This run uses the ASAP7 PDK with modified .lib files. The gates' delay, capacitance and power values were changed, so the results differ from those of the original ASAP7. The other PDK files (.lef, .gds, wire RC) are unchanged.

==> config.mk <==
export PLATFORM = asap7
export DESIGN_NAME = usr_lock_arbiter
export DESIGN_NICKNAME = d
export VERILOG_FILES = /design/src/rtl/usr_lock_arbiter.sv
export SDC_FILE = /design/constraint.sdc
export NUM_CORES = 1
export LEC_CHECK = 0
export BUFFER_PORTS_ARGS = -buffer_cell BUFx4_ASAP7_75t_R
export CAP_MARGIN = 10
export CORE_UTILIZATION = 40
export CORNER = TC
export CTS_CLUSTER_SIZE = 14
export DETAILED_ROUTE_END_ITERATION = 10
export PLACE_DENSITY = 0.66
export SYNTH_ARGS = -nofsm -noshare
export SYNTH_HDL_FRONTEND = slang
export SYNTH_SLANG_ARGS = --single-unit
export TC_NLDM_LIB_FILES = /design/modified/asap7sc7p5t_AO_RVT_TT_nldm_211120.lib /design/modified/asap7sc7p5t_INVBUF_RVT_TT_nldm_220122.lib /design/modified/asap7sc7p5t_OA_RVT_TT_nldm_211120.lib /design/modified/asap7sc7p5t_SIMPLE_RVT_TT_nldm_211120.lib /design/modified/asap7sc7p5t_SEQ_RVT_TT_nldm_220123.lib
==> constraint.sdc <==
# times in ps, capacitances in fF
create_clock -name clk -period 340 [get_ports clk]
set_clock_uncertainty 15 [all_clocks]
set_input_delay 17 -clock clk [delete_from_list [all_inputs] [get_ports clk]]
set_output_delay 17 -clock clk [all_outputs]
set_load 2 [all_outputs]
==> src/rtl/usr_lock_arbiter.sv <==
// Round-robin write-lock arbiter guarding one shared DATA_W-bit register among four users.
// Grant/ack/err/timeout appear one cycle after the request; requests made while owned are not queued.
module usr_lock_arbiter #(
  parameter int DATA_W  = 8,
  parameter int TIMEOUT = 16
) (
  input  logic                clk,
  input  logic                rst_n,
  input  logic [3:0]          lock_req,
  input  logic [3:0]          unlock,
  input  logic [3:0]          wr_en,
  input  logic [4*DATA_W-1:0] wr_data,
  output logic [3:0]          lock_gnt,
  output logic [1:0]          owner_id,
  output logic                locked,
  output logic [DATA_W-1:0]   data_out,
  output logic                wr_ack,
  output logic                wr_err,
  output logic                timeout
);

  typedef enum logic {IDLE = 1'b0, OWNED = 1'b1} state_t;

  localparam logic [7:0] CNT_LAST = 8'(TIMEOUT - 1);

  state_t              state_q, state_d;
  logic [1:0]          owner_q, owner_d;
  logic [7:0]          cnt_q, cnt_d;
  logic [DATA_W-1:0]   data_q, data_d;
  logic                wr_ack_q, wr_ack_d;
  logic                wr_err_q, wr_err_d;
  logic                timeout_q, timeout_d;

  logic [1:0]          winner;
  logic                owner_wr;
  logic                owner_unl;
  logic [3:0]          owner_oh;

  always_ff @(posedge clk or negedge rst_n) begin
    if (!rst_n) begin
      state_q   <= IDLE;
      owner_q   <= 2'd3;
      cnt_q     <= 8'd0;
      data_q    <= '0;
      wr_ack_q  <= 1'b0;
      wr_err_q  <= 1'b0;
      timeout_q <= 1'b0;
    end else begin
      state_q   <= state_d;
      owner_q   <= owner_d;
      cnt_q     <= cnt_d;
      data_q    <= data_d;
      wr_ack_q  <= wr_ack_d;
      wr_err_q  <= wr_err_d;
      timeout_q <= timeout_d;
    end
  end

  // Search starts just past the last owner so every requester gets a turn.
  always_comb begin
    winner = owner_q;
    for (int k = 4; k >= 1; k--) begin
      if (lock_req[2'(owner_q + 2'(k))]) winner = 2'(owner_q + 2'(k));
    end
  end

  assign owner_oh  = 4'b0001 << owner_q;
  assign owner_wr  = (state_q == OWNED) && wr_en[owner_q];
  assign owner_unl = (state_q == OWNED) && unlock[owner_q];

  always_comb begin
    state_d   = state_q;
    owner_d   = owner_q;
    cnt_d     = cnt_q;
    timeout_d = 1'b0;
    case (state_q)
      IDLE: begin
        if (|lock_req) begin
          state_d = OWNED;
          owner_d = winner;
          cnt_d   = 8'd0;
        end
      end
      OWNED: begin
        cnt_d = owner_wr ? 8'd0 : cnt_q + 8'd1;
        if (owner_unl) begin
          state_d = IDLE;
        end else if (!owner_wr && cnt_q == CNT_LAST) begin
          state_d   = IDLE;
          timeout_d = 1'b1;
        end
      end
      default: state_d = IDLE;
    endcase
  end

  always_comb begin
    data_d   = data_q;
    wr_ack_d = owner_wr;
    if (owner_wr) data_d = wr_data[owner_q*DATA_W +: DATA_W];
    if (state_q == OWNED) wr_err_d = |(wr_en & ~owner_oh);
    else                  wr_err_d = |wr_en;
  end

  always_comb begin
    lock_gnt = (state_q == OWNED) ? owner_oh : 4'b0000;
    locked   = (state_q == OWNED);
    owner_id = owner_q;
    data_out = data_q;
    wr_ack   = wr_ack_q;
    wr_err   = wr_err_q;
    timeout  = timeout_q;
  end

endmodule

==> asap7_excerpts/config.mk <==
# Some lines of asap7/config.mk
# A value set with ?= is a default, which the design's own settings replace.
export DONT_USE_CELLS          = *x1p*_ASAP7* *xp*_ASAP7*
export DONT_USE_CELLS          += SDF* ICG*
export MIN_ROUTING_LAYER       ?= M2
export MIN_CLK_ROUTING_LAYER   ?= M4
export MAX_ROUTING_LAYER       ?= M7
==> asap7_excerpts/tech.lef <==
# Some lines of asap7/lef/asap7_tech_1x_201209.lef
LAYER M1
  TYPE ROUTING ;
  DIRECTION VERTICAL ;
  PITCH 0.036 ;
  WIDTH 0.018 ;
END M1
LAYER M2
  TYPE ROUTING ;
  DIRECTION HORIZONTAL ;
  WIDTH 0.018 ;
  PITCH 0.045 0.036 ;
END M2
LAYER M3
  TYPE ROUTING ;
  DIRECTION VERTICAL ;
  PITCH 0.036 ;
  WIDTH 0.018 ;
END M3
LAYER M4
  TYPE ROUTING ;
  DIRECTION HORIZONTAL ;
  PITCH 0.048 ;
  WIDTH 0.024 ;
END M4
LAYER M5
  TYPE ROUTING ;
  DIRECTION VERTICAL ;
  PITCH 0.048 ;
  WIDTH 0.024 ;
END M5
LAYER M6
  TYPE ROUTING ;
  DIRECTION HORIZONTAL ;
  PITCH 0.064 ;
  WIDTH 0.032 ;
END M6
LAYER M7
  TYPE ROUTING ;
  DIRECTION VERTICAL ;
  PITCH 0.064 ;
  WIDTH 0.032 ;
  TYPE ROUTING ;
  DIRECTION VERTICAL ;
END M7
# Some lines of asap7/lef/asap7sc7p5t_28_R_1x_220121a.lef
SITE asap7sc7p5t
  CLASS CORE ;
  SIZE 0.054 BY 0.270 ;
END asap7sc7p5t
==> asap7_excerpts/setRC.tcl <==
# Some lines of asap7/setRC.tcl
# kohm/um and fF/um, for estimates until the routed wires are extracted.
set_layer_rc -layer M2 -resistance 4.62311E-02 -capacitance 1.84542E-01
set_layer_rc -layer M3 -resistance 3.63251E-02 -capacitance 1.53955E-01
set_layer_rc -layer M4 -resistance 2.03083E-02 -capacitance 1.89434E-01
set_layer_rc -layer M5 -resistance 1.93005E-02 -capacitance 1.71593E-01
set_layer_rc -layer M6 -resistance 1.18619E-02 -capacitance 1.76146E-01
set_layer_rc -layer M7 -resistance 1.25311E-02 -capacitance 1.47030E-01
set_wire_rc -signal -resistance 3.23151E-02 -capacitance 1.73323E-01
set_wire_rc -clock -resistance 5.13971E-02 -capacitance 1.44549E-01
==> asap7_excerpts/modified/cells.lib <==
/* modified .lib (not the original values) */
/* Excerpt of the modified library that the flow read. It holds, for a selection of cell families,
   the type with the most instances after synthesis (run 1). It also covers part of the worst setup
   path after layout (run 1). Some of that path's arcs have their delay table, with only the index
   points near the path's slews and loads. Further tables are examples, with their first few index
   points only. Units and nominal conditions, the same in each file, are given once. Other cells,
   attributes and tables are omitted. */
/* /design/modified/asap7sc7p5t_AO_RVT_TT_nldm_211120.lib (modified) */
library (asap7sc7p5t_AO_RVT_TT_nldm_211120) {
  delay_model : table_lookup;
  capacitive_load_unit (1,ff);
  leakage_power_unit : "1pW";
  time_unit : "1ps";
  voltage_unit : "1V";
  input_threshold_pct_fall : 50;
  input_threshold_pct_rise : 50;
  nom_voltage : 0.7;
  output_threshold_pct_fall : 50;
  output_threshold_pct_rise : 50;
  slew_lower_threshold_pct_fall : 10;
  slew_lower_threshold_pct_rise : 10;
  slew_upper_threshold_pct_fall : 90;
  slew_upper_threshold_pct_rise : 90;
  lu_table_template (delay_template_7x7_x1) {
    variable_1 : input_net_transition;
    variable_2 : total_output_net_capacitance;
  }
  cell (AO21x1_ASAP7_75t_R) {
    area : 0.08748;
    leakage_power () {
      value : 220.826;
    }
    pin (Y) {
      direction : output;
      function : "(A1 * A2) + (B)";
      timing () {
        related_pin : "A1";
        timing_sense : positive_unate;
        timing_type : combinational;
        cell_rise (delay_template_7x7_x1) {
          index_1 ("5, 10");
          index_2 ("0.72, 1.44, 2.88");
          values ( \
            "19.0162, 22.7486, 29.5307", \
            "20.2798, 24.0104, 30.7863" \
          );
        }
      }
    }
    pin (A1) {
      direction : input;
      capacitance : 0.756194;
    }
    pin (A2) {
      direction : input;
      capacitance : 0.775227;
    }
    pin (B) {
      direction : input;
      capacitance : 0.776202;
    }
  }
}
/* /design/modified/asap7sc7p5t_INVBUF_RVT_TT_nldm_220122.lib (modified) */
library (asap7sc7p5t_INVBUF_RVT_TT_nldm_211120) {
  lu_table_template (delay_template_7x7_x1) {
    variable_1 : input_net_transition;
    variable_2 : total_output_net_capacitance;
  }
  power_lut_template (power_template_7x7_x1) {
    variable_1 : input_transition_time;
    variable_2 : total_output_net_capacitance;
  }
  cell (BUFx2_ASAP7_75t_R) {
    area : 0.0729;
    leakage_power () {
      value : 263.302;
    }
    pin (Y) {
      direction : output;
      function : "A";
    }
    pin (A) {
      direction : input;
      capacitance : 0.502222;
    }
  }
  cell (BUFx4_ASAP7_75t_R) {
    area : 0.10206;
    pin (Y) {
      direction : output;
      function : "A";
      timing () {
        related_pin : "A";
        timing_sense : positive_unate;
        timing_type : combinational;
        cell_rise (delay_template_7x7_x1) {
          index_1 ("5, 10, 20");
          index_2 ("2.88, 5.76, 11.52");
          values ( \
            "25.1842, 29.2385, 36.1555", \
            "26.9333, 31.1657, 37.9849", \
            "30.7157, 34.7525, 41.6565" \
          );
        }
      }
    }
    pin (A) {
      direction : input;
      capacitance : 0.506426;
    }
  }
  cell (INVx1_ASAP7_75t_R) {
    area : 0.04374;
    leakage_power () {
      value : 87.9931;
    }
    pin (Y) {
      direction : output;
      function : "!A";
      timing () {
        related_pin : "A";
        timing_sense : negative_unate;
        timing_type : combinational;
        cell_rise (delay_template_7x7_x1) {
          index_1 ("10, 20, 40");
          index_2 ("0.72, 1.44");
          values ( \
            "12.0921, 16.1461", \
            "16.1145, 21.2234", \
            "21.809, 28.7711" \
          );
        }
      }
      internal_power () {
        related_pin : "A";
        rise_power (power_template_7x7_x1) {
          index_1 ("5, 10");
          index_2 ("0.72, 1.44, 2.88");
          values ( \
            "0.164128, 0.168422, 0.171323", \
            "0.15692, 0.160971, 0.162212" \
          );
        }
      }
    }
    pin (A) {
      direction : input;
      capacitance : 0.681921;
    }
  }
}
/* /design/modified/asap7sc7p5t_OA_RVT_TT_nldm_211120.lib (modified) */
library (asap7sc7p5t_OA_RVT_TT_nldm_211120) {
  lu_table_template (delay_template_7x7_x1) {
    variable_1 : input_net_transition;
    variable_2 : total_output_net_capacitance;
  }
  power_lut_template (power_template_7x7_x1) {
    variable_1 : input_transition_time;
    variable_2 : total_output_net_capacitance;
  }
  cell (OA211x2_ASAP7_75t_R) {
    area : 0.11664;
    leakage_power () {
      value : 152.108;
    }
    pin (Y) {
      direction : output;
      function : "(A1 * B * C) + (A2 * B * C)";
      timing () {
        related_pin : "A1";
        timing_sense : positive_unate;
        timing_type : combinational;
        cell_rise (delay_template_7x7_x1) {
          index_1 ("5, 10");
          index_2 ("1.44, 2.88");
          values ( \
            "24.7467, 28.6851", \
            "26.0722, 30.0154" \
          );
        }
      }
      internal_power () {
        related_pin : "C";
        when : "(!A1 * A2 * B)";
        rise_power (power_template_7x7_x1) {
          index_1 ("5, 10");
          index_2 ("1.44, 2.88, 5.76");
          values ( \
            "0.244484, 0.252515, 0.262775", \
            "0.241924, 0.250135, 0.2611" \
          );
        }
      }
    }
    pin (A1) {
      direction : input;
      capacitance : 0.624758;
    }
    pin (A2) {
      direction : input;
      capacitance : 0.661642;
    }
    pin (B) {
      direction : input;
      capacitance : 0.504079;
    }
    pin (C) {
      direction : input;
      capacitance : 0.517701;
    }
  }
}
/* /design/modified/asap7sc7p5t_SIMPLE_RVT_TT_nldm_211120.lib (modified) */
library (asap7sc7p5t_SIMPLE_RVT_TT_nldm_211120) {
  lu_table_template (delay_template_7x7_x1) {
    variable_1 : input_net_transition;
    variable_2 : total_output_net_capacitance;
  }
  cell (AND4x1_ASAP7_75t_R) {
    area : 0.10206;
    leakage_power () {
      value : 157.539;
    }
    pin (Y) {
      direction : output;
      function : "(A * B * C * D)";
      timing () {
        related_pin : "A";
        timing_sense : positive_unate;
        timing_type : combinational;
        cell_rise (delay_template_7x7_x1) {
          index_1 ("5, 10, 20");
          index_2 ("0.72, 1.44");
          values ( \
            "25.0954, 29.0261", \
            "26.171, 30.1353", \
            "28.661, 32.5876" \
          );
        }
      }
    }
    pin (A) {
      direction : input;
      capacitance : 0.541104;
    }
    pin (B) {
      direction : input;
      capacitance : 0.502794;
    }
    pin (C) {
      direction : input;
      capacitance : 0.499867;
    }
    pin (D) {
      direction : input;
      capacitance : 0.516679;
    }
  }
  cell (NAND2x1_ASAP7_75t_R) {
    area : 0.08748;
    leakage_power () {
      value : 93.9726;
    }
    pin (Y) {
      direction : output;
      function : "(!A) + (!B)";
      timing () {
        related_pin : "A";
        timing_sense : negative_unate;
        timing_type : combinational;
        cell_rise (delay_template_7x7_x1) {
          index_1 ("5, 10, 20");
          index_2 ("0.72, 1.44, 2.88");
          values ( \
            "12.0374, 15.4759, 22.1824", \
            "14.0273, 17.5786, 24.2628", \
            "18.2708, 21.7552, 28.5222" \
          );
        }
      }
    }
    pin (A) {
      direction : input;
      capacitance : 0.940674;
    }
    pin (B) {
      direction : input;
      capacitance : 0.940814;
    }
  }
  cell (NOR2x1_ASAP7_75t_R) {
    area : 0.08748;
    leakage_power () {
      value : 96.0135;
    }
    pin (Y) {
      direction : output;
      function : "(!A * !B)";
      timing () {
        related_pin : "A";
        timing_sense : negative_unate;
        timing_type : combinational;
        cell_rise (delay_template_7x7_x1) {
          index_1 ("5, 10");
          index_2 ("0.72, 1.44");
          values ( \
            "14.7189, 19.1684", \
            "17.1035, 21.5881" \
          );
        }
      }
    }
    pin (A) {
      direction : input;
      capacitance : 1.13154;
    }
    pin (B) {
      direction : input;
      capacitance : 1.14941;
    }
  }
  cell (OR3x1_ASAP7_75t_R) {
    area : 0.08748;
    leakage_power () {
      value : 163.986;
    }
    pin (Y) {
      direction : output;
      function : "(A) + (B) + (C)";
      timing () {
        related_pin : "B";
        timing_sense : positive_unate;
        timing_type : combinational;
        cell_fall (delay_template_7x7_x1) {
          index_1 ("20, 40, 80");
          index_2 ("1.44, 2.88");
          values ( \
            "39.0451, 45.751", \
            "44.1572, 50.9181", \
            "51.9881, 58.9867" \
          );
        }
      }
    }
    pin (A) {
      direction : input;
      capacitance : 0.627;
    }
    pin (B) {
      direction : input;
      capacitance : 0.586246;
    }
    pin (C) {
      direction : input;
      capacitance : 0.586549;
    }
  }
  cell (TIEHIx1_ASAP7_75t_R) {
    area : 0.04374;
    leakage_power () {
      value : 0.815455;
    }
    pin (H) {
      direction : output;
      function : "1";
    }
  }
}
/* /design/modified/asap7sc7p5t_SEQ_RVT_TT_nldm_220123.lib (modified) */
library (asap7sc7p5t_SEQ_RVT_TT_nldm_220123) {
  lu_table_template (delay_template_7x7) {
    variable_1 : input_net_transition;
    variable_2 : total_output_net_capacitance;
  }
  power_lut_template (passive_power_template_7x1) {
    variable_1 : input_transition_time;
  }
  cell (DFFASRHQNx1_ASAP7_75t_R) {
    area : 0.37908;
    leakage_power () {
      value : 320.296;
    }
    pin (QN) {
      direction : output;
      function : "IQN";
      timing () {
        related_pin : "CLK";
        timing_sense : non_unate;
        timing_type : rising_edge;
        cell_rise (delay_template_7x7) {
          index_1 ("10, 20, 40");
          index_2 ("0.72, 1.44, 2.88");
          values ( \
            "48.2397, 52.958, 60.7247", \
            "51.2932, 56.0272, 63.7854", \
            "56.3701, 61.0897, 68.8579" \
          );
        }
      }
    }
    pin (CLK) {
      direction : input;
      capacitance : 0.439754;
      internal_power () {
        when : "(!D * !RESETN * !SETN * !QN)";
        rise_power (passive_power_template_7x1) {
          index_1 ("5, 10, 20");
          values ( \
            "0.368479, 0.364469, 0.357735" \
          );
        }
      }
    }
    pin (D) {
      direction : input;
      capacitance : 0.533595;
    }
    pin (RESETN) {
      direction : input;
      capacitance : 0.7028;
    }
    pin (SETN) {
      direction : input;
      capacitance : 1.02548;
    }
    ff (IQN,IQNN) {
      clear : "!SETN";
      clocked_on : "CLK";
      next_state : "!D";
      preset : "!RESETN";
    }
  }
}
Results with the modified .lib:
## Word level (Yosys, flattened, before mapping)

Index checks and enable logic that the tools add are counted.

- Register bits after elaboration: 22
- Input bits: 46
- Output and inout port bits: 18
- Word-level logic and storage cells: 56

- $add $sub $neg: 4
- Order comparisons: 4
- Equality and inequality tests: 2
- Shifts and indexed selects: 2
- Mux-type cells: 25
- Bitwise operators: 3
- Reductions and logical operators: 9

Operators by type and width:

| operator | count |
|---|---|
| variable part select 32 x 6 -> 8 bit | 1 |
| 2-to-1 mux 8 bit | 2 |
| one-hot mux 8 bit (2 select lines) | 1 |
| less-than comparator 2 x 3 -> 1 bit (second input constant) | 4 |
| 2-to-1 mux 1 bit | 12 |
| OR reduction 4 bit | 3 |
| binary-select mux 1 bit (select 2 bit) | 5 |
| adder 8 x 1 -> 8 bit (second input constant) | 1 |
| equality test 8 x 4 -> 1 bit (second input constant) | 1 |
| 2-to-1 mux 2 bit | 3 |
| adder 2 bit (second input constant) | 2 |
| bitwise AND 4 bit | 1 |
| 2-to-1 mux 4 bit | 1 |
| NOT 4 bit | 1 |
| left shift 1 x 2 -> 4 bit (first input constant) | 1 |
| logical AND 1 bit | 3 |
| AND reduction 3 bit | 1 |
| nonzero test 3 bit | 1 |
| adder 2 x 1 -> 2 bit (second input constant) | 1 |
| != test 2 bit (second input constant) | 1 |
| one-hot mux 1 bit (2 select lines) | 1 |
| zero test 1 bit | 1 |
| NOT 1 bit | 1 |

## Logic depth before layout (Yosys ltp)

Gate-level depths: netlist (run 1).

- Depth after elaboration: 8
- Mapped depth: 8
- Depth with buffers taken out: 5

## Least setup slack after synthesis (run 1)

OpenSTA, ideal clock, no wires.

- Kind: register to register
- Start: reg owner_q[1] (netlist: owner_id[1])
- End: reg data_q[0] (netlist: data_out[0])
- Data arrival time: 245.5 ps
- Slack: 56.0 ps
- Cell stages (with the launch flop): 8
- Buffers on the path: 3
- Clock period less this slack: 284.0 ps
- Path through: DFFASRHQNx1 -> BUFx6f -> BUFx6f -> OA211x2 -> OR3x1 -> BUFx6f -> OR3x1 -> OAI21x1

- Cells in the longest elaborated chain, start to end: 3
- Elaborated cells on any way between the ends: 4
- Classes of those cells: shift (1); mux (2); reduce/logical (1)

Ends and longest elaborated chain:

| what | line | source |
|---|---|---|
| start: declaration | 27 | `logic [1:0] owner_q, owner_d;` |
| start signal: assignment | 50 | `owner_q <= owner_d;` |
| branches (longest 3 deep; another with variable part select 32 x 6 -> 8 bit) | - |  |
| end signal: assignment | 52 | `data_q <= data_d;` |
| end: declaration | 29 | `logic [DATA_W-1:0] data_q, data_d;` |

Several ways; the timed one is not identified. The select of a mux whose other input is x is not followed.
A chain may end at the register's enable or synchronous reset.

## Worst setup path in the final report (run 1)

- Start: reg owner_q[1] (netlist: owner_id[1])
- End: out lock_gnt[1]

- Cells in the longest elaborated chain, start to end: 2

Ends and longest elaborated chain:

| what | line | source |
|---|---|---|
| left shift 1 x 2 -> 4 bit | 67 | `assign owner_oh = 4'b0001 << owner_q;` |
| 2-to-1 mux 4 bit | 106 | `lock_gnt = (state_q == OWNED) ? owner_oh : 4'b0000;` |
| end: declaration | 13 | `output logic [3:0] lock_gnt,` |

Every way passes these cells.

## Use of the excerpt's cells after synthesis (run 1)

Instances and area:

| library cell | count | area of all instances (sq um) |
|---|---|---|
| INVx1 | 45 | 1.968 |
| DFFASRHQNx1 | 22 | 8.340 |
| NAND2x1 | 22 | 1.925 |
| OA211x2 | 21 | 2.449 |
| OR3x1 | 17 | 1.487 |
| AO21x1 | 12 | 1.050 |
| BUFx2 | 8 | 0.583 |
| AND4x1 | 6 | 0.612 |
| NOR2x1 | 4 | 0.350 |
| TIEHIx1 | 1 | 0.044 |
| other types (19) | 48 | 5.263 |
| total | 206 | 24.072 |

## Slew, load and delay along the final worst setup path (run 1)

Loads are pin plus wire capacitance. Wire resistance can move a delay away from a plain table lookup.

- Kind: register to output
- Clock arrival at the launching flip-flop: 49.9 ps

Arcs:

| library cell | arc | transitions | wire delay to the input (ps) | slew at the input (ps) | fanout | output load (fF) | arc delay (ps) | output arrival (ps) |
|---|---|---|---|---|---|---|---|---|
| DFFASRHQNx1 | CLK->QN | rise->rise | 0.0 | 39.4 | 2 | 1.63 | 61.9 | 111.9 |
| BUFx8 | A->Y | rise->rise | 0.1 | 25.6 | 44 | 38.68 | 41.8 | 153.8 |
| INVx3 | A->Y | rise->fall | 10.9 | 69.3 | 7 | 4.82 | 31.2 | 195.9 |
| OR3x1 | B->Y | fall->fall | 0.5 | 38.3 | 2 | 1.62 | 44.5 | 241.0 |
| INVx1 | A->Y | fall->rise | 0.1 | 21.8 | 1 | 0.57 | 15.5 | 256.6 |
| BUFx4 | A->Y | rise->rise | 0.0 | 16.2 | 1 | 2.23 | 28.3 | 284.9 |

- Data arrival time: 285.3 ps
- Data required time: 308.0 ps
- Slack: 22.7 ps

Results with the modified .lib:
==> impl_metrics.csv, run 1 <==
group,metric,value,unit
clocking,clock_latency,51,ps
status,outcome,"finished, final reports clean",
worst_setup_path,worstRegToRegCells,5,
flow_run,maxCapViolations,0,
cells_and_area,drive_gt1_share,38.8,%
sta,hold_viol_final,0,
global_routing,grt_pass1_vias,2010,
route,dr.pass1.iters,2,
place,gp_congestion,0.532,
sta,fin_crit,317,ps
sta,relSlewSlack,67.3,%
power,p_int,391,µW
worst_setup_path,endpoint_kind,"output pin",
power,power_frac_clock,6.5,%
synthesis,yosysWarnings,1,
sta,tns,0,ps
sta,fin_ws,22.7,ps
power,powerDensity,18900,nW/µm²
clocking,cts_max_path_buffers,2,
worst_setup_path,startpoint,"owner_id[1]",
cells_and_area,layout_commonest_cell,"BUFx4",
global_routing,m2_usage,14.7,%
floorplanning,rows,28,
floorplanning,core_area,58.4,µm²
clocking,cts.sinks,22,
sta,fin_crit_sh,93.3,%
clocking,cts-root-buf,"BUFx2",
power,power.switching,231,µW
route,ant_nets,0,
synthesis,syn_inst,206,
global_routing,grt_max_degree,45,
power,peakVddDrop,0.00393,V
synthesis,avgSynthCellArea,0.117,µm²
floorplanning,fp.dieW,9.76,µm
synthesis,netlist.area_leader.share,34.6,%
cells_and_area,nNetsFinal,336,
cells_and_area,final_area,32.9,µm²
worst_setup_path,reg2reg_from,"owner_id[0]",
worst_setup_path,critPathKind,"reg -> out",
worst_setup_path,cp-start-kind,"flop",
place,post-place-ws,4.68,ps
place,hpwl,399,µm
route,vias,2056,
global_routing,use_m4,2.45,%
power,p_seq_share,27.0,%
power,power_frac_comb,66.4,%
clocking,cts_max_level,1,
synthesis,ys_ff_latch,22,
floorplanning,initial_core_util,41.2,%
global_routing,grtUsagem3,12.0,%
clocking,cts.clk_slew.worst_paths,39,ps
global_routing,grt.overflow.total,0,
worst_setup_path,cp.arrival,285,ps
global_routing,grt_pass1_wl,842,µm
cells_and_area,synthToLayoutAreaGrowth,36.5,%
synthesis,netlist_area,24.1,µm²
worst_setup_path,cp_max_fo,44,
clocking,cts_tree,"done",
sta,setup_viol,0,
worst_setup_path,cp.required,308,ps
place,io_buffer_count,63,
clocking,cts_made_buffers,3,
floorplanning,fp.dieH,9.76,µm
cells_and_area,final_cell_mix,"BUFx4, INVx1, NAND2x1, DFFASRHQNx1, TIEHIx1",
sta,rsz0062_at_grt,"false",
synthesis,yosys.area.top_type,"DFFASRHQNx1",
place,post_dp_cell_area,32.1,µm²
floorplanning,dieArea,95.2,µm²
sta,hold_slack,3.64,ps
global_routing,top_usage_layer,"M2",
worst_hold_path,hold_class,"in -> async",
synthesis,ys_types,29,
power,p_leak,0.0385,µW
route,wl_per_cell,1.45,µm
floorplanning,io_pins,64,
synthesis,synth.area.top_cells,"DFFASRHQNx1, OA211x2, INVx1",
power,power.share.switching,37.2,%
route,routed_via_density,5.96,
cells_and_area,diodes,0,
sta,final_max_slew_viol_count,0,
route,drt_iter0_drc,40,
global_routing,grt_usage,6.66,%
sta,fmax,3150,MHz
synthesis,yosysSeqAreaShare,34.6,%
route,drc,0,
route,drt_wl_total,501,µm
sta,worst_pin_slew,105,ps
[power groups by stage]
| stage | Sequential, µW | Combinational [µW] | Clock [µW] |
|---|---|---|---|
| 6_report | 168 | 413 | 40.7 |
| 5_1_grt | 170 | 430 | 43.7 |
| 4_1_cts | 168 | 415 | 41.5 |
| 3_5_place_dp | 175 | 405 | 0 |
| 3_3_place_gp | 174 | 404 | 0 |
| 2_1_floorplan | 164 | 343 | 0 |
[kinds of logic after synthesis]
family | count (synthesis) | share of synthesized area, %
buf+inv | 64 | 15.3
flops | 22 | 34.6
simple gates | 62 | 23.5
other cells | 1 | 0.182
compound gates | 57 | 26.4
[critical path, stage by stage (launching register included)]
cell,delay (ps)
DFFASRHQNx1,62
BUFx8,42
INVx3,31
OR3x1,45
INVx1,16
BUFx4,28
[area by class of cell]
cell class                 count  area, µm²
fill                         371       25.5
multi-input combinational    119       12.0
sequential                    22       8.34
timing repair buffer          73       7.33
inverter                      49       2.25
tap                           56       1.63
tie                           22      0.962
clock buffer                   4      0.335
[Yosys cell counts]
cell	instances
INVx1	45
DFFASRHQNx1	22
NAND2x1	22
OA211x2	21
OR3x1	17
AO21x1	12
OAI21x1	9
BUFx2	8
OA21x2	7
AND4x1	6
AND3x1	5
BUFx6f	4
NOR2x1	4
AO221x1	3
BUFx3	3
OR4x1	3
AND2x2	2
INVx2	2
AO22x1	1
AO32x1	1
AOI21x1	1
AOI22x1	1
INVx3	1
INVx4	1
NAND3x1	1
OAI22x1	1
OR2x2	1
OR5x1	1
TIEHIx1	1
[sequential cells by signal, summed over array words and instances (netlist names)]
name      count
cnt_q         8
owner_id      2
data_out      8
wr_err        1
timeout       1
locked        1
wr_ack        1
[layer usage]
layer / vias up / wire length, µm
M3: 100 / 220
M4: 36 / 43
M1: 829 / -
M6: 0 / 0
M2: 1091 / 201
M7: - / 0
M5: 0 / 35
[final timing paths]
kind,to,slack (ps)
max,lock_gnt[1],23
max reg2reg,wr_ack,23
min in group clk,wr_err,4
min,cnt_q[6],4
max in group asynchronous,owner_id[1],259
min reg2reg,data_out[4],37
[timing repair]
action,in CTS,in global routing
setup buffers,1,0
gates resized for setup,1,0
hold endpoints to repair,23,0
hold buffers,4,0
endpoints found under the setup margin,1,0
[stage by stage]
step	utilization, %	instances	power, µW
floorplan	-	227	507
global placement	55.0	336	579
detailed placement	55.0	336	580
CTS	56.3	345	624
global route	56.3	345	644
finish	56.3	345	622
Power figures use the tool's default switching activity.
==> inputs of run 2 (changes only) <==
--- a/config.mk
+++ b/config.mk
@@ -11,7 +11,7 @@
 export CORNER = TC
 export CTS_CLUSTER_SIZE = 14
 export DETAILED_ROUTE_END_ITERATION = 10
-export PLACE_DENSITY = 0.66
+export PLACE_DENSITY = 0.69
 export SYNTH_ARGS = -nofsm -noshare
 export SYNTH_HDL_FRONTEND = slang
 export SYNTH_SLANG_ARGS = --single-unit
==> constraint.sdc (replaced) <==
# times in ps, capacitances in fF
create_clock -name clk -period 285 [get_ports clk]
set_clock_uncertainty 15 [all_clocks]
set_input_delay 14.25 -clock clk [delete_from_list [all_inputs] [get_ports clk]]
set_output_delay 14.25 -clock clk [all_outputs]
set_load 2 [all_outputs]
Results with the modified .lib:
==> run 2 against run 1 <==
  * Utilization up 2.9 points
  * Final area up 5.1%
  * Clock-buffer cell count down 1
  * Combinational power up 38%
  * Critical endpoint is now data_out[4]
  * The run now ends with setup timing unresolved
  * Worst hold slack worse by 2.2 ps
  * Critical path type is now reg -> reg
  * Critical path depth up 2
==> impl_metrics.csv, run 2 (same netlist as run 1, synthesis figures left out) <==
group,metric,value,unit
floorplanning,initial_core_util,41.2,%
route,drt_iter0_drc,48,
floorplanning,rows,28,
clocking,cts_max_path_buffers,2,
sta,fin_crit,286,ps
cells_and_area,final_area,34.5,µm²
global_routing,use_m4,3.12,%
route,wl_m2,185,µm
floorplanning,dieArea,95.2,µm²
global_routing,grt.overflow.total,0,
power,p_leak,0.0437,µW
clocking,cts_max_level,1,
clocking,clock_latency,49,ps
cells_and_area,final_cell_mix,"BUFx4, INVx1, NAND2x1, DFFASRHQNx1, TIEHIx1",
sta,fin_crit_sh,100,%
worst_setup_path,worstRegToRegCells,7,
sta,fmax,3500,MHz
worst_setup_path,cp_max_fo,11,
worst_setup_path,slowest_stage,"DFFASRHQNx1",
worst_setup_path,endpoint_kind,"flop",
route,drc,0,
power,peakVddDrop,0.00597,V
worst_setup_path,path_common_cell,"OR3x1",
sta,setup_viol,2,
route,vias,2097,
cells_and_area,diodes,0,
route,routed_via_density,5.81,
worst_setup_path,endpoint,"data_out[4]",
worst_setup_path,cp-start-kind,"flop",
route,routed-wl-m3,232,µm
worst_setup_path,reg2reg_from,"owner_id[1]",
place,post_dp_cell_area,33.2,µm²
place,hpwl,413,µm
global_routing,m2_usage,14.3,%
sta,final_max_slew_viol_count,0,
cells_and_area,layout_commonest_cell,"BUFx4",
route,ant_nets,0,
global_routing,grt_pass1_wl,848,µm
cells_and_area,nNetsFinal,353,
status,failed_checks,"setup timing",
clocking,cts_tree,"done",
floorplanning,io_pins,64,
sta,fin_ws,-0.689,ps
worst_setup_path,cp.required,302,ps
global_routing,grt_usage,6.70,%
global_routing,top_usage_layer,"M2",
sta,tns,-1.29,ps
worst_setup_path,cp_slowest_stage_delay,60,ps
place,gp_congestion,0.515,
worst_setup_path,rr_endpoint,"data_out[4]",
clocking,cts_made_buffers,3,
cells_and_area,fill_cells,356,
route,dr.pass1.iters,3,
sta,worst_pin_slew,97.8,ps
route,drt_wl_total,513,µm
worst_setup_path,r2r_slack,-0.7,ps
global_routing,grtUsagem3,11.8,%
sta,relSlewSlack,69.4,%
power,powerDensity,23300,nW/µm²
worst_setup_path,cp_top_family,"simple AND/OR/NAND/NOR gates",
clocking,cts.clk_slew.worst_paths,36,ps
global_routing,grt_max_degree,37,
cells_and_area,synthToLayoutAreaGrowth,43.5,%
worst_setup_path,worst-path-stages,7,
floorplanning,core_area,58.4,µm²
sta,rsz0062_at_grt,"true",
global_routing,grt_pass1_vias,2013,
clocking,cts.sinks,22,
route,wl_m4,54,µm
worst_hold_path,hold_class,"in -> async",
worst_setup_path,critPathKind,"reg -> reg",
sta,hold_viol_final,0,
route,wl_per_cell,1.42,µm
status,outcome,"finished with violations",
worst_setup_path,path_cells,"BUFx3 > NAND2x1 > OA211x2 > OR3x1 > BUFx6f > OR3x1 > OAI21x1",
cells_and_area,drive_gt1_share,42.0,%
clocking,cts-root-buf,"BUFx2",
place,io_buffer_count,63,
worst_setup_path,startpoint,"owner_id[1]",
worst_setup_path,cp.arrival,303,ps
flow_run,maxCapViolations,0,
worst_setup_path,critPathBufInv,2,
floorplanning,fp.dieH,9.76,µm
floorplanning,fp.dieW,9.76,µm
## run 2: layout make-up
| class | count | area [µm²] | area share [%] |
|---|---|---|---|
| tap | 56 | 1.63 | 4.73 |
| multi-input combinational | 119 | 12.0 | 34.8 |
| sequential | 22 | 8.34 | 24.1 |
| inverter | 49 | 2.27 | 6.59 |
| timing repair buffer | 90 | 9.10 | 26.3 |
| tie | 22 | 0.962 | 2.79 |
| clock buffer | 3 | 0.219 | 0.633 |
## run 2: worst reg2reg max path, stage delays in order, from the launching register on
cell,delay (ps)
DFFASRHQNx1,60
BUFx3,28
NAND2x1,13
OA211x2,35
OR3x1,38
BUFx6f,27
OR3x1,43
OAI21x1,11
## run 2: routing by layer
metal  up-vias  part of all wire (%)
M7           -                     0
M6           0                     0
M5           2                   8.0
M4          43                    11
M1         862                     -
M3         113                    45
M2        1077                    36
## run 2: how the worst min path moves through the flow
stage          startpoint     endpoint  slack [ps]  cells after the start
4_1_cts             rst_n     cnt_q[6]           2                      3
2_1_floorplan       rst_n  owner_id[0]         -25                      0
5_1_grt          wr_en[3]       wr_err         0.9                      3
3_5_place_dp        rst_n       wr_ack          15                      1
6_report            rst_n     cnt_q[6]           1                      3
3_3_place_gp        rst_n       wr_ack          15                      1
## run 2: power by group
part           switching, µW  internal [µW]  leakage, µW  total (µW)
sequential              27.3            166      0.00398         194
combinational            235            337       0.0393         571
clock                   24.6           13.9     0.000395        38.5
total                    287            517       0.0437         803
## run 2: repair_timing
action	CTS	global route
endpoints found under the hold margin	23	0
pin swaps	7	3
hold buffers	4	0
setup buffers	3	6
setup endpoints to repair	13	14
resized for setup	2	4
## run 2: through the flow
stage | hold WS (ps) | instances | util (%) | power (µW) | worst slack (ps)
3_5_place_dp | 15.3 | 346 | 56.8 | 727 | -5.13
3_3_place_gp | 15.1 | 346 | 56.8 | 725 | -2.98
2_1_floorplan | -25.0 | 227 | - | 605 | 1.00
6_report | 1.46 | 361 | 59.2 | 803 | -0.689
4_1_cts | 1.86 | 356 | 58.3 | 785 | -5.70
5_1_grt | 0.906 | 361 | 59.2 | 830 | -7.23
==> inputs of run 3 (changes only) <==
--- a/config.mk
+++ b/config.mk
@@ -5,13 +5,13 @@
 export SDC_FILE = /design/constraint.sdc
 export NUM_CORES = 1
 export LEC_CHECK = 0
-export BUFFER_PORTS_ARGS = -buffer_cell BUFx4_ASAP7_75t_R
+export BUFFER_PORTS_ARGS = -buffer_cell BUFx3_ASAP7_75t_R
 export CAP_MARGIN = 10
 export CORE_UTILIZATION = 40
 export CORNER = TC
 export CTS_CLUSTER_SIZE = 14
 export DETAILED_ROUTE_END_ITERATION = 10
-export PLACE_DENSITY = 0.69
+export PLACE_DENSITY = 0.66
 export SYNTH_ARGS = -nofsm -noshare
 export SYNTH_HDL_FRONTEND = slang
 export SYNTH_SLANG_ARGS = --single-unit
==> constraint.sdc (replaced) <==
# times in ps, capacitances in fF
create_clock -name clk -period 310 [get_ports clk]
set_clock_uncertainty 15 [all_clocks]
set_input_delay 15.5 -clock clk [delete_from_list [all_inputs] [get_ports clk]]
set_output_delay 15.5 -clock clk [all_outputs]
set_load 2 [all_outputs]
Results with the modified .lib:
==> run 3 against run 2 <==
  * The flow now finishes without violations
  * Utilization decreased by 3.3 points
  * Via count decreased by 0.72%
  * First-iteration DRC count fell by 48%
  * Critical path depth is the same
  * Final cell count is 2.2% lower
  * Routed wire length decreased by 0.19%
  * Combinational power fell by 18%
  * Critical path type unchanged
  * Largest power group unchanged
==> impl_metrics.csv, run 3 (same netlist as run 1, synthesis figures left out) <==
group,metric,value,unit
clocking,cts.sinks,22,
sta,final_max_slew_viol_count,0,
worst_setup_path,r2r_slack,20,ps
worst_setup_path,reg2reg_from,"owner_id[1]",
power,powerDensity,21000,nW/µm²
place,placed_cells_incl_taps,342,
clocking,cts_made_buffers,3,
sta,relSlewSlack,66.3,%
route,dr.pass1.iters,2,
clocking,clock_latency,49,ps
worst_setup_path,endpoint_kind,"flop",
cells_and_area,diodes,0,
clocking,cts_tree,"done",
floorplanning,rows,28,
worst_setup_path,critPathKind,"reg -> reg",
global_routing,grt_usage,6.94,%
worst_setup_path,startpoint,"owner_id[1]",
power,p_seq_share,25.9,%
sta,fin_crit,290,ps
cells_and_area,fin_util,55.8,%
clocking,cts-root-buf,"BUFx2",
worst_setup_path,endpoint,"data_out[7]",
global_routing,grt_pass1_vias,2044,
floorplanning,core_area,58.4,µm²
power,power.switching,258,µW
route,routed_via_density,5.90,
sta,hold_viol_final,0,
sta,fmax,3450,MHz
clocking,ctsResizeCount,0,
power,peakVddDrop,0.00436,V
sta,rsz0062_at_grt,"false",
sta,tns,0,ps
floorplanning,initial_core_util,41.2,%
worst_hold_path,hold_class,"in -> reg",
cells_and_area,layout_commonest_cell,"BUFx3",
power,power_frac_comb,68.8,%
route,drc,0,
clocking,cts.clk_slew.worst_paths,36,ps
floorplanning,io_pins,64,
power,power_frac_clock,5.3,%
floorplanning,fp.dieH,9.76,µm
status,outcome,"finished, final reports clean",
route,vias,2082,
cells_and_area,nNetsFinal,345,
place,io_buffer_count,63,
power,p_leak,0.0380,µW
worst_setup_path,cp.required,328,ps
cells_and_area,final_cell_mix,"BUFx3, INVx1, NAND2x1, DFFASRHQNx1, TIEHIx1",
flow_run,maxCapViolations,0,
worst_setup_path,cp_max_fo,11,
global_routing,grt.overflow.total,0,
sta,worst_pin_slew,108,ps
global_routing,grt_pass1_wl,878,µm
clocking,cts_max_level,1,
clocking,cts_max_path_buffers,2,
floorplanning,dieArea,95.2,µm²
worst_setup_path,rr_endpoint,"data_out[7]",
route,wl_per_cell,1.45,µm
route,ant_nets,0,
place,gp_congestion,0.547,
place,post_dp_cell_area,31.8,µm²
cells_and_area,stdcell_count,353,
route,drt_iter0_drc,25,
cells_and_area,final_area,32.6,µm²
worst_setup_path,cp.arrival,308,ps
sta,fin_crit_sh,93.6,%
cells_and_area,drive_gt1_share,40.4,%
route,drt_wl_total,512,µm
place,post-place-ws,21.5,ps
cells_and_area,synthToLayoutAreaGrowth,35.4,%
power,p_int,426,µW
sta,fin_ws,20.0,ps
worst_setup_path,cp-start-kind,"flop",
global_routing,grt_max_degree,35,
power,power.share.switching,37.7,%
sta,setup_viol,0,
floorplanning,fp.dieW,9.76,µm
worst_setup_path,worstRegToRegCells,7,
place,hpwl,408,µm
run 3: changes by cell type in the layout (fill, tap and decap cells not counted), sizes merged:
cell  delta
BUF      -8
run 3: how the worst min path moves through the flow:
| stage | startpoint | cells past startpoint | end | slack [ps] |
|---|---|---|---|---|
| 3_3_place_gp | rst_n | 1 | cnt_q[0] | 13 |
| 6_report | lock_req[0] | 4 | owner_id[0] | 2 |
| 2_1_floorplan | rst_n | 0 | owner_id[0] | -24 |
| 5_1_grt | wr_data[2] | 5 | data_out[2] | 3 |
| 3_5_place_dp | rst_n | 1 | cnt_q[0] | 14 |
| 4_1_cts | lock_req[0] | 4 | owner_id[0] | 0.5 |
run 3: worst max-delay path, stage by stage (launching register included):
cell	delay (ps)
DFFASRHQNx1	63
BUFx3	29
NAND2x1	12
OA211x2	35
OR3x1	33
BUFx3	32
OR3x1	44
OAI21x1	10
run 3: final cells by class:
cell class                      count  area, µm²
Fill cell                         352       25.8
Inverter                           49       2.25
Clock buffer                        3      0.219
Sequential cell                    22       8.34
Tap cell                           56       1.63
Tie cell                           22      0.962
Multi-Input combinational cell    119       12.0
Timing Repair Buffer               82       7.19
run 3: power groups by stage:
stage / clock network [µW] / logic [µW] / registers [µW]
CTS: 37.0 / 473 / 177
detailed placement: 0 / 464 / 184
floorplan: 0 / 376 / 179
finish: 36.3 / 471 / 177
global route: 38.5 / 493 / 179
global placement: 0 / 463 / 183
run 3: layer usage:
| layer | vias up | wire length [µm] | track usage [%] |
|---|---|---|---|
| M1 | 846 | - | - |
| M2 | 1089 | 201 | 15.2 |
| M3 | 113 | 222 | 12.3 |
| M4 | 34 | 48 | 2.74 |
| M5 | 0 | 40 | 4.00 |
| M6 | 0 | 0 | 0 |
| M7 | - | 0 | 0 |
run 3: timing repair:
action,CTS,global route
setup buffers,1,0
hold buffers,7,0
hold endpoints to repair,23,0
setup endpoints to repair,1,0
run 3: stage by stage:
step           power (µW)  hold slack (ps)
6_report              684             1.91
5_1_grt               710             2.89
4_1_cts               687            0.522
3_5_place_dp          647             13.5
3_3_place_gp          646             13.1
2_1_floorplan         556            -23.8
